--- config.mk ---
export PLATFORM = asap7
export DESIGN_NAME = seg_anim_seq
export DESIGN_NICKNAME = d
export VERILOG_FILES = /design/src/rtl/seg_anim_pkg.sv /design/src/rtl/seg_frame_rom.sv /design/src/rtl/seg_anim_seq.sv
export SDC_FILE = /design/constraint.sdc
export NUM_CORES = 1
export LEC_CHECK = 0
export BUFFER_PORTS_ARGS = -buffer_cell BUFx4_ASAP7_75t_R
export CORE_ASPECT_RATIO = 1.2
export CORE_UTILIZATION = 52
export CORNER = BC
export DETAILED_ROUTE_END_ITERATION = 8
export HOLD_SLACK_MARGIN = 5.0
export PLACE_DENSITY = 0.81
export SYNTH_ARGS = -nofsm -noshare
export SYNTH_HDL_FRONTEND = slang
export SYNTH_SLANG_ARGS = --single-unit
--- constraint.sdc ---
# times in ps, capacitances in fF
create_clock -name clk -period 230 [get_ports clk]
set_input_delay 34.5 -clock clk [delete_from_list [all_inputs] [get_ports clk]]
set_output_delay 34.5 -clock clk [all_outputs]
set_load 1 [all_outputs]
--- src/rtl/seg_anim_pkg.sv ---
// Shared types and constants for the seg_anim_seq 7-segment animation sequencer.
package seg_anim_pkg;

    typedef enum logic [1:0] {
        FWD      = 2'b00,
        REV      = 2'b01,
        PINGPONG = 2'b10,
        HOLD     = 2'b11
    } mode_t;

    typedef enum logic [1:0] {
        IDLE  = 2'b00,
        RUN   = 2'b01,
        PAUSE = 2'b10
    } state_t;

    localparam int SEG_A = 0;
    localparam int SEG_B = 1;
    localparam int SEG_C = 2;
    localparam int SEG_D = 3;
    localparam int SEG_E = 4;
    localparam int SEG_F = 5;
    localparam int SEG_G = 6;

    // Frames walk the outer ring a..f; g marks the second lap and beyond.
    localparam int PATTERN_CYCLE = 6;

    localparam logic [6:0] SEG_RESET = 7'h01;

endpackage

--- src/rtl/seg_frame_rom.sv ---
// Combinational frame-index to segment-pattern lookup for seg_anim_seq.
module seg_frame_rom
    import seg_anim_pkg::*;
#(
    parameter int N_FRAMES = 6,
    parameter int SEG_W    = 7
) (
    input  logic [$clog2(N_FRAMES)-1:0] idx,
    output logic [SEG_W-1:0]            pattern
);

    int idx_i;
    int pos;

    always_comb begin
        pattern = '0;
        idx_i   = int'(idx);
        pos     = idx_i % PATTERN_CYCLE;
        for (int b = 0; b < SEG_W; b++) begin
            if (b == pos) pattern[b] = 1'b1;
            if (b == SEG_G && idx_i >= PATTERN_CYCLE) pattern[b] = 1'b1;
        end
    end

endmodule

--- src/rtl/seg_anim_seq.sv ---
// Parametrised 7-segment animation sequencer (forward/reverse/ping-pong/hold).
// Defining SEG_ANIM_DP_EN adds a dp output that toggles on every sequence wrap.
module seg_anim_seq
    import seg_anim_pkg::*;
#(
    parameter int N_FRAMES = 6,
    parameter int DIV_W    = 8,
    parameter int SEG_W    = 7
) (
    input  logic                        clk,
    input  logic                        rst_n,
    input  logic                        ena,
    input  logic                        clear,
    input  logic                        run,
    input  logic [1:0]                  mode,
    input  logic [DIV_W-1:0]            period,
`ifdef SEG_ANIM_DP_EN
    output logic                        dp,
`endif
    output logic [SEG_W-1:0]            segments,
    output logic [$clog2(N_FRAMES)-1:0] frame,
    output logic                        step_pulse
);

    // state | meaning
    // IDLE  | after reset/clear, waiting for run
    // RUN   | prescaler counting, frames stepping
    // PAUSE | run dropped, frame held
    localparam int FW = $clog2(N_FRAMES);
    localparam logic [FW-1:0] LAST = FW'(N_FRAMES - 1);

    state_t            state, state_nxt;
    logic [DIV_W-1:0]  cnt, cnt_nxt;
    logic [FW-1:0]     frame_nxt;
    logic              dir_up, dir_nxt;
    logic              pulse_nxt;
    logic              step_due;
    logic [SEG_W-1:0]  rom_pattern;

    assign step_due = (cnt >= period);

    always_comb begin
        state_nxt = state;
        cnt_nxt   = cnt;
        frame_nxt = frame;
        dir_nxt   = dir_up;
        pulse_nxt = 1'b0;
        if (clear) begin
            state_nxt = IDLE;
            cnt_nxt   = '0;
            frame_nxt = '0;
            dir_nxt   = 1'b1;
        end else begin
            case (state)
                IDLE, PAUSE: begin
                    if (run) begin
                        state_nxt = RUN;
                        cnt_nxt   = '0;
                    end
                end
                RUN: begin
                    if (!run) begin
                        state_nxt = PAUSE;
                    end else if (step_due) begin
                        cnt_nxt = '0;
                        case (mode_t'(mode))
                            FWD: begin
                                frame_nxt = (frame == LAST) ? '0 : frame + FW'(1);
                                pulse_nxt = 1'b1;
                            end
                            REV: begin
                                frame_nxt = (frame == '0) ? LAST : frame - FW'(1);
                                pulse_nxt = 1'b1;
                            end
                            PINGPONG: begin
                                pulse_nxt = 1'b1;
                                if (dir_up) begin
                                    if (frame == LAST) begin
                                        dir_nxt   = 1'b0;
                                        frame_nxt = LAST - FW'(1);
                                    end else begin
                                        frame_nxt = frame + FW'(1);
                                    end
                                end else begin
                                    if (frame == '0) begin
                                        dir_nxt   = 1'b1;
                                        frame_nxt = FW'(1);
                                    end else begin
                                        frame_nxt = frame - FW'(1);
                                    end
                                end
                            end
                            HOLD: frame_nxt = frame;
                        endcase
                    end else begin
                        cnt_nxt = cnt + DIV_W'(1);
                    end
                end
                default: state_nxt = IDLE;
            endcase
        end
    end

    // Segments come from the next-frame value so they never lag frame.
    seg_frame_rom #(
        .N_FRAMES (N_FRAMES),
        .SEG_W    (SEG_W)
    ) u_rom (
        .idx     (frame_nxt),
        .pattern (rom_pattern)
    );

    always_ff @(posedge clk or negedge rst_n) begin
        if (!rst_n) begin
            state      <= IDLE;
            cnt        <= '0;
            frame      <= '0;
            dir_up     <= 1'b1;
            step_pulse <= 1'b0;
            segments   <= SEG_W'(SEG_RESET);
        end else if (ena) begin
            state      <= state_nxt;
            cnt        <= cnt_nxt;
            frame      <= frame_nxt;
            dir_up     <= dir_nxt;
            step_pulse <= pulse_nxt;
            segments   <= rom_pattern;
        end
    end

`ifdef SEG_ANIM_DP_EN
    logic wrap;

    always_comb begin
        wrap = 1'b0;
        if (state == RUN && run && step_due) begin
            case (mode_t'(mode))
                FWD:      wrap = (frame == LAST);
                REV:      wrap = (frame == '0);
                PINGPONG: wrap = dir_up ? (frame == LAST) : (frame == '0);
                default:  wrap = 1'b0;
            endcase
        end
    end

    always_ff @(posedge clk or negedge rst_n) begin
        if (!rst_n) begin
            dp <= 1'b0;
        end else if (ena) begin
            if (clear)     dp <= 1'b0;
            else if (wrap) dp <= ~dp;
        end
    end
`endif

endmodule

==> results.md, run 1 <==
- Register bit total from synthesis: 22
- Ys flop type: DFFASRHQNx1
- Iteration-0 DRC count of the detailed router: 28
- Cell types with the highest counts after synthesis: DFFASRHQNx1, INVx1, NOR2x1
- Instance count of the mapped netlist: 172
- Growth of design area from synthesis to finish: 25.56%
- Routed vias: 1720
- Die W: 8.144 um
- Filler Cell Count: 254
- Global routing usage summed across all routing layers: 6.944%
- Root buffer cell: BUFx2
- Synth async-reset ratio: 100.0%
- Crit path max fanout: 5
- Post-synthesis average cell area: 0.1370 sq um
- Final critical-path share of the clock period: 99.48%
- CTS tree: built
- Final core occ: 66.50%
- Most used standard cell by instance count after synthesis: DFFASRHQNx1
- PD cells: 7510 nW/um^2
- Power consumption: 0.2222 mW
- Final routed wire length divided by cell count: 1.429 um
- IR Drop Worst-Case VDD: 1.948 mV
- Worst Hold Margin: 10.26 ps
- Setup TNS Final: 0 ps
- Unrepaired setup endpoints after global routing: true
- Upper clock frequency limit: 4371 MHz
- Sequential area share after synthesis: 35.40%
- Clock transition at the registers of the reported paths: 30 ps
- Sequential cell area: 8.340 sq um
- Clk Latency, worst-skew pair: 37 ps
- Top-area cell type share of the netlist area: 35.40%
- Final number of max-transition violations: 0
- Worst slack at placement: -0.8491 ps
- Maximum count of clock buffers along a single path: 2
- Residual antenna-violating net count after detailed routing: 0
- Capture point of the critical path: segments[5]
- Fin area: 29.58 sq um
- Final global-route overflow total: 0
- First-pass GRT wire length: 698 um
- Area of the mapped netlist: 23.56 sq um
- Register-to-Register Path Depth: 7
- Leakage power total: 16.84 nW
- Area after DPL: 28.93 sq um
- Final hold violation count: 0
- Yosys warning count: 1
- Final period demand of the worst path: 228.8 ps
- Hpwl dp: 328.3 um
- Non-Filler Instances: 287
- Gp weighted congestion: 0.5016
- Area inside the core boundary: 44.48 sq um
- Outcome: finished clean
- Critical path origin: frame[0]
- Die Height: 9.373 um
- Top post-synthesis cells by area: DFFASRHQNx1, NOR2x1, AO31x2, AO21x1, INVx1
- Detailed-route DRC error count: 0
- R2R Path Start: frame[0]
- Data required time of the critical path: 257 ps
- Tightest slew margin relative to the limit: 82.01%
- Post-detailed-routing wire length: 410 um
- Starting Density: 52.97%
- Arrival time reported for the critical path endpoint: 256 ps
- Maximum number of pins on one net before global-route repair: 23
- Clock buffer count from CTS: 3
- Port-buffer cells: 25
- Number of distinct library cells after synthesis: 36
- Drt pass-1 iters: 2
- Post-detailed-route via-to-cell ratio: 5.993
- Vias in the first global route: 1710
- Share of layout cells above drive strength 1: 38.20%
- Max_cap viols: 0
- Critical path endpoint category: flip-flop
- Final-report setup violation count: 0
- Antenna cell count: 0
- CP Class: reg -> reg
- Type of the tightest min-delay check: in -> async
- Number of clock sinks: 22
- Critical register-to-register path endpoint: segments[5]
- Total number of H-tree levels: 1
- Slew of the pin with the lowest slew margin: 57.56 ps
- Synth area leader: DFFASRHQNx1
- Final setup skew: 3.968 ps
- Cell count after placement: 279
- DIE AREA: 76.33 sq um
- Final Worst Setup Slack: 1.204 ps
- Register-to-register setup slack: 1 ps
- FP Rows: 27
- Number of top-level pins: 26
- Layout Nets: 249
- Multi-input gate area: 13.09 sq um
- Crit start category: flip-flop
what timing repair did:
item | CTS | global route
endpoints found under the setup margin | 8 | 6
resized for setup | 1 | 1
setup buffers | 2 | 1
hold endpoints to repair | 20 | 0
hold buffers | 1 | 0
pin swaps | 1 | 3
how the worst min path moves through the flow:
stage | start | end
2_1_floorplan | rst_n | dir_up
3_3_place_gp | rst_n | segments[2]
3_5_place_dp | rst_n | segments[2]
4_1_cts | rst_n | segments[2]
5_1_grt | rst_n | segments[4]
6_report | rst_n | segments[2]
cell families after synthesis:
family,after synthesis,synth area share [%]
AOI/OAI and AO/OA,48,25.87
other,1,0.1856
xor gates and xnor gates,4,2.847
DFF,22,35.40
adders and majority gates,2,1.114
and+or+nand+nor,64,25.68
buffers and inverters,31,8.911
worst max-delay path, cell delays in order, from the launching register on:
cell and delay (ps):
DFFASRHQNx1 56, OR3x1 24, OA211x2 25, OR3x1 20
OA211x2 26, AOI211x1 27, OA21x2 25, AO31x2 16
per-layer routing:
| layer | global-route usage, % | vias up | routed length (um) | share of wire (%) |
|---|---|---|---|---|
| M7 | 0 | - | 0 | 0 |
| M6 | 0 | 0 | 0 | 0 |
| M5 | 2.205 | 0 | 17 | 4.1 |
| M4 | 1.846 | 17 | 27 | 6.6 |
| M3 | 16.05 | 77 | 223 | 54 |
| M2 | 13.31 | 937 | 141 | 34 |
| M1 | - | 689 | - | - |
power breakdown:
| part | switching (mW) | internal, mW | total, mW |
|---|---|---|---|
| Clock | 0.0476 | 0.0204 | 0.0680 |
| Sequential | 0.00284 | 0.0909 | 0.0938 |
| Combinational | 0.0324 | 0.0280 | 0.0604 |
cell type report:
type | instances | share of cell area (%)
repair buffers | 46 | 14.79
clock buffers | 3 | 0.7393
multi-input cells | 118 | 44.26
inverters | 21 | 3.204
clock inverters | 1 | 0.2464
flip-flops and latches | 22 | 28.19
well taps | 54 | 5.323
tie cells | 22 | 3.253
flip-flops by register name, indices dropped and copies added (netlist names):
name / count
frame: 3
cnt: 8
step_pulse: 1
state: 2
dir_up: 1
segments: 7
cell usage in the layout (no fill, tap or decap), drive strengths merged:
master | Yosys | routed
OR3 | 8 | 8
AO31 | 5 | 5
INV | 21 | 22
NAND2 | 10 | 10
XOR2 | 4 | 4
OA21 | 5 | 5
NOR2 | 14 | 14
AO32 | 4 | 4
AND3 | 9 | 9
MAJ | 2 | 2
AND4 | 3 | 3
OA211 | 5 | 5
AO21 | 11 | 11
NOR3 | 2 | 2
OR4 | 1 | 1
AOI21 | 3 | 3
DFFASRHQN | 22 | 22
AND5 | 2 | 2
BUF | 10 | 49
OA22 | 1 | 1
OAI21 | 7 | 7
AO22 | 1 | 1
AND2 | 9 | 9
AOI22 | 1 | 1
OAI22 | 1 | 1
TIEHI | 1 | 22
OR2 | 6 | 6
AO221 | 1 | 1
AOI211 | 3 | 3
No activity file was read; power rests on OpenSTA's default activity.
==> run 2, diff against run 1 <==
ABC_AREA = 1   (was default)
==> results.md, run 2 <==
- Outcome: finished clean
- Final number of max-transition violations: 0 (unchanged)
- Root buffer cell: BUFx2
- Hpwl dp: 330.4 um (+0.64%)
- Final setup skew: 3.951 ps (-0.01662 ps)
- Growth of design area from synthesis to finish: 24.13%
- Crit path top cell by count: NOR2x1
- Crit path max fanout: 6 (+1)
- Residual antenna-violating net count after detailed routing: 0 (unchanged)
- Slowest library cell on the worst path: DFFASRHQNx1
- Cell internal pwr: 0.1597 mW (+15%)
- Final global-route overflow total: 0 (unchanged)
- Share of power burned in registers: 39.8% (-2.4 points)
- Port-buffer cells: 25 (unchanged)
- Maximum count of clock buffers along a single path: 2 (unchanged)
- Clk Latency, worst-skew pair: 37 ps (about the same)
- Die W: 8.254 um (+1.4%)
- Cell types with the highest counts after synthesis: NAND2x1, INVx1, NOR2x1
- FP Rows: 27 (unchanged)
- Instance count of the mapped netlist: 200 (+16%)
- Gp weighted congestion: 0.5095 (+1.6%)
- Ys flop type: DFFASRHQNx1
- Number of flip-flops under the largest register name: 8 (unchanged)
- Drt pass-1 iters: 2 (unchanged)
- Number of top-level pins: 26 (unchanged)
- Type of the tightest min-delay check: in -> async
- Final critical-path share of the clock period: 94.80% (-4.7 points)
- Setup TNS Final: 0 ps (unchanged)
- Top library cells by usage in the layout, fill and taps aside: NAND2x1, INVx1, NOR2x1
- Area of the mapped netlist: 24.41 sq um (+3.6%)
- Antenna cell count: 0 (unchanged)
- Iteration-0 DRC count of the detailed router: 21 (-25%)
- Synth async-reset ratio: 100.0% (unchanged)
- Hold Buf Count CTS: 1 (unchanged)
- Most frequent standard cell in the layout excluding fill and tap cells: NAND2x1
- Leading registers by flop count: cnt x8, segments x7, frame x3
- Detailed-route DRC error count: 0 (unchanged)
- Top post-synthesis cells by area: DFFASRHQNx1, NAND2x1, OAI21x1, NOR2x1, INVx1
- Total number of H-tree levels: 1 (unchanged)
- Final routed wire length divided by cell count: 1.263 um (-12%)
- Clock buffer count from CTS: 3 (unchanged)
- Top-area cell type share of the netlist area: 34.17% (-1.2 points)
- DIE AREA: 78.45 sq um (+2.8%)
- Global routing usage summed across all routing layers: 6.763% (-0.18 points)
- Synth area leader: DFFASRHQNx1
- Critical path endpoint category: flip-flop
- Number of clock sinks: 22 (unchanged)
- Routed vias: 1700 (-1.2%)
- CP Class: reg -> reg
- Post-CTS setup buffer count: 0 (-2)
- Final-report setup violation count: 0 (unchanged)
- Post-detailed-route via-to-cell ratio: 5.449 (-9.1%)
- Final period demand of the worst path: 218.0 ps (-10.77 ps)
- Biggest cell delay along the critical path: 64 ps (+8 ps)
- Post-CTS sizing: 0 (-1)
- CTS tree: built
- Share of layout cells above drive strength 1: 26.36% (-12 points)
- Net switching power: 0.1095 mW (+32%)
- Post-detailed-routing wire length: 394 um (-3.9%)
- Logic pwr share: 34.9% (+7.7 points)
- Most used standard cell by instance count after synthesis: NAND2x1
- Worst Hold Margin: 12.08 ps (+1.826 ps)
- Leakage power total: 16.67 nW (-1.0%)
- Vias in the first global route: 1734 (+1.4%)
- Cell chain of the critical path: NOR2x1 -> XOR2x2 -> NOR2x1 -> OAI21x1 -> NOR2x1 -> AOI21x1 -> NAND2x2 -> XOR2x1 -> OAI21x1
- Routed length on M4: 24 um (-11%)
- Part of the total power dissipated in the clock network: 25.3% (-5.3 points)
- Tightest slew margin relative to the limit: 85.03% (+3.0 points)
- Sequential area share after synthesis: 34.17% (-1.2 points)
- Area inside the core boundary: 45.27 sq um (+1.8%)
- Unrepaired setup endpoints after global routing: false
- Slew of the pin with the lowest slew margin: 47.92 ps (-9.641 ps)
- Number of distinct library cells after synthesis: 28 (-22%)
- M2 routed wirelength after detailed routing: 146 um (+3.5%)
- Post-synthesis average cell area: 0.1220 sq um (-11%)
- Starting Density: 53.91% (+0.95 points)
- Arrival time reported for the critical path endpoint: 242 ps (-14 ps)
- First-pass GRT wire length: 685 um (-1.9%)
- Routed wire length on M3: 212 um (-4.9%)
- Net switching share of the total power: 40.66% (+3.4 points)
- Yosys warning count: 1 (unchanged)
- Layout Nets: 274 (+10%)
- Maximum number of pins on one net before global-route repair: 23 (unchanged)
- Final hold violation count: 0 (unchanged)
- Clock transition at the registers of the reported paths: 31 ps (about the same)
- Upper clock frequency limit: 4587 MHz (+4.9%)
- PD cells: 8886 nW/um^2 (+18%)
- Max_cap viols: 0 (unchanged)
- Die Height: 9.505 um (+1.4%)
- IR Drop Worst-Case VDD: 2.859 mV (+47%)
- Crit start category: flip-flop
- Largest reg by FF count: cnt
- Data required time of the critical path: 254 ps (-3 ps)
- Register bit total from synthesis: 22 (unchanged)
-- run 2: worst paths after layout --
check,from,endpoint,slack [ps],cells past startpoint
worst max-delay path,frame[1],segments[1],12,9
worst min-delay path,rst_n,segments[2],12,2
worst max register to register,frame[1],segments[1],12,9
worst min register to register,step_pulse,step_pulse,49,2
max in group asynchronous,rst_n,segments[0],191,2
min in group clk,ena,frame[1],15,2
-- run 2: routing by layer --
layer / part of all wire (%) / global-route usage (%) / vias to the layer above
M5: 2.8 / 1.906 / 0
M2: 37 / 13.56 / 912
M3: 54 / 15.36 / 62
M7: 0 / 0 / -
M1: - / - / 713
M4: 6.1 / 1.754 / 13
M6: 0 / 0 / 0
-- run 2: worst max-delay path, delay by kind of cell (launching register included) --
kind	cells	cell delay, ps
compound gates	3	35
xor+xnor	2	53
flops	1	64
simple gates	4	53
-- run 2: cells by family (layout without fill, tap and decap cells) --
logic type	Yosys count	after routing	synth area share, %
xor gates and xnor gates	6	6	4.062
DFF	22	22	34.17
buffers and inverters	38	75	8.722
and+or+nand+nor	93	93	34.77
AOI/OAI and AO/OA	40	40	18.10
other	1	22	0.1792
-- run 2: stage by stage --
step	worst slack (ps)	power (mW)	cells	utilization [%]	area (sq um)
after global routing	4.126	0.2797	312	66.92	30.30
after global placement	14.12	0.2030	307	66.12	29.93
final	11.97	0.2692	312	66.92	30.30
after detailed placement	11.93	0.2040	307	66.12	29.93
after CTS	11.23	0.2702	312	66.92	30.30
after floorplan	18.64	0.1762	221	-	25.33
-- run 2: power by group through the flow --
| stage | Sequential [mW] | Clock (mW) | Combinational [mW] |
|---|---|---|---|
| global route | 0.108 | 0.0731 | 0.0988 |
| floorplan | 0.110 | 0 | 0.0664 |
| global placement | 0.110 | 0 | 0.0932 |
| CTS | 0.107 | 0.0685 | 0.0945 |
| finish | 0.107 | 0.0682 | 0.0939 |
| detailed placement | 0.110 | 0 | 0.0938 |
-- run 2: area by class of cell --
class	count	area, sq um
inverters	33	1.560
tie cells	22	0.9623
multi-input cells	139	13.89
fillers	276	14.97
repair buffers	38	3.674
clock inverters	1	0.07290
clock buffers	3	0.2187
flip-flops and latches	22	8.340
well taps	54	1.575
==> run 3, diff against run 2 <==
CTS_BUF_LIST = BUFx4_ASAP7_75t_R BUFx8_ASAP7_75t_R BUFx16f_ASAP7_75t_R   (was default)
TNS_END_PERCENT = 30   (was default)
clock period = 184 ps   (was 230 ps; I/O delays follow)
==> results.md, run 3 (synthesis results as in run 2) <==
- Maximum count of clock buffers along a single path: 2 (unchanged)
- Drt pass-1 iters: 3 (+1)
- CTS tree: built
- Clock transition at the registers of the reported paths: 18 ps (-13 ps)
- Share of layout cells above drive strength 1: 34.62% (+8.3 points)
- Final hold violation count: 0 (unchanged)
- FP Rows: 27 (unchanged)
- DIE AREA: 78.45 sq um (unchanged)
- Post-detailed-routing wire length: 430 um (+9.1%)
- PD cells: 11740 nW/um^2 (+32%)
- Crit path max fanout: 4 (-2)
- Detailed-route DRC error count: 0 (unchanged)
- Final core occ: 73.11% (+6.2 points)
- Upper clock frequency limit: 4742 MHz (+3.4%)
- Max_cap viols: 0 (unchanged)
- Critical path origin: cnt[5]
- Layout Nets: 302 (+10%)
- Starting Density: 53.91% (unchanged)
- IR Drop Worst-Case VDD: 3.304 mV (+16%)
- Final period demand of the worst path: 210.9 ps (-7.134 ps)
- Top library cells by usage in the layout, fill and taps aside: NAND2x1, BUFx3, BUFx4
- Die Height: 9.505 um (unchanged)
- Growth of design area from synthesis to finish: 35.60%
- Gp weighted congestion: 0.5111 (+0.31%)
- Data required time of the critical path: 211 ps (-43 ps)
- Leakage power total: 19.79 nW (+19%)
- Tightest slew margin relative to the limit: 86.72% (+1.7 points)
- Number of top-level pins: 26 (unchanged)
- Residual antenna-violating net count after detailed routing: 0 (unchanged)
- CP Class: reg -> reg
- Type of the tightest min-delay check: in -> async
- Setup TNS Final: -392.8 ps (-392.8 ps)
- Port-buffer cells: 25 (unchanged)
- Maximum number of pins on one net before global-route repair: 22 (-4.3%)
- Total number of H-tree levels: 1 (unchanged)
- Critical path endpoint category: flip-flop
- Root buffer cell: BUFx4
- Largest reg by FF count: cnt
- Clock buffer count from CTS: 3 (unchanged)
- Final routed wire length divided by cell count: 1.265 um (+0.15%)
- Final Worst Setup Slack: -26.90 ps (-38.87 ps)
- R2R Path Start: cnt[5]
- Iteration-0 DRC count of the detailed router: 23 (+9.5%)
- Antenna cell count: 0 (unchanged)
- Crit start category: flip-flop
- Final global-route overflow total: 0 (unchanged)
- Final number of max-transition violations: 0 (unchanged)
- Clk Latency, worst-skew pair: 39 ps (+3 ps)
- Arrival time reported for the critical path endpoint: 238 ps (-4 ps)
- Die W: 8.254 um (unchanged)
- Vias in the first global route: 1823 (+5.1%)
- Final critical-path share of the clock period: 114.6% (+20 points)
- First-pass GRT wire length: 748 um (+9.2%)
- Slew of the pin with the lowest slew margin: 42.48 ps (-5.436 ps)
- Hpwl dp: 357.7 um (+8.3%)
- Post-detailed-route via-to-cell ratio: 5.347 (-1.9%)
- Final-report setup violation count: 20 (+20)
- Unrepaired setup endpoints after global routing: true
- Filler Cell Count: 267 (-3.3%)
- Final setup skew: 1.793 ps (-2.158 ps)
- Global routing usage summed across all routing layers: 7.516% (+0.75 points)
- Non-Filler Instances: 340 (+9.0%)
- Outcome: finished with violations
- Violations in the final reports: negative setup slack
- Sequential cell area: 8.340 sq um (unchanged)
- Multi-input gate area: 14.07 sq um (+1.3%)
- Number of clock sinks: 22 (unchanged)
- Number of flip-flops under the largest register name: 8 (unchanged)
- Worst Hold Margin: 15.78 ps (+3.695 ps)
- Leading registers by flop count: cnt x8, segments x7, frame x3
- Power consumption: 0.3884 mW (+44%)
- Routed vias: 1818 (+6.9%)
- Area inside the core boundary: 45.27 sq um (unchanged)
- Cell count after placement: 331 (+7.8%)
-- run 3: timing repair --
item,in CTS,in global routing
hold buffers,3,0
resized for setup,2,0
setup buffers,2,0
pin swaps,10,2
setup endpoints to repair,20,20
endpoints found under the hold margin,22,0
-- run 3: area by class of cell --
class	instances	area share, %
repair buffers	66	18.41
tie cells	22	2.907
flip-flops and latches	22	25.20
inverters	33	4.758
clock buffers	4	1.454
multi-input cells	139	42.51
well taps	54	4.758
-- run 3: where the power goes --
| group | internal (mW) | switching [mW] |
|---|---|---|
| clock | 0.0636 | 0.0557 |
| sequential | 0.124 | 0.00714 |
| combinational | 0.0638 | 0.0741 |
| total | 0.251 | 0.137 |
-- run 3: worst max-delay path: stages (launching register included) --
cell and delay, ps:
DFFASRHQNx1 57, XOR2x1 21, NAND2x1 9, NOR2x1 11
INVx1 8, OAI21x1 15, NAND2x2 15, NAND2x1 17
NAND2x2 12, XOR2x1 22, OAI21x1 10
-- run 3: layer usage --
layer	GRT usage, %	wire (um)	up-vias
M1	-	-	770
M2	14.58	149	968
M3	17.17	238	66
M4	2.020	29	14
M5	2.466	12	0
M6	0	0	0
M7	0	0	-
-- run 3: worst paths after layout --
path / to / depth (start not counted) / slack, ps
setup / recovery: segments[1] / 10 / -27
hold / removal: frame[0] / 3 / 16
setup reg to reg: segments[1] / 10 / -27
hold reg to reg: step_pulse / 2 / 49
max in group asynchronous: frame[2] / 4 / 134
min in group clk: state[1] / 3 / 17
-- run 3: metrics by stage --
| stage | setup WS [ps] | cell area (sq um) |
|---|---|---|
| detailed placement | -26.71 | 32.15 |
| finish | -26.90 | 33.10 |
| global route | -35.99 | 33.10 |
| global placement | -22.86 | 32.15 |
| floorplan | -24.49 | 25.44 |
| CTS | -26.74 | 33.10 |
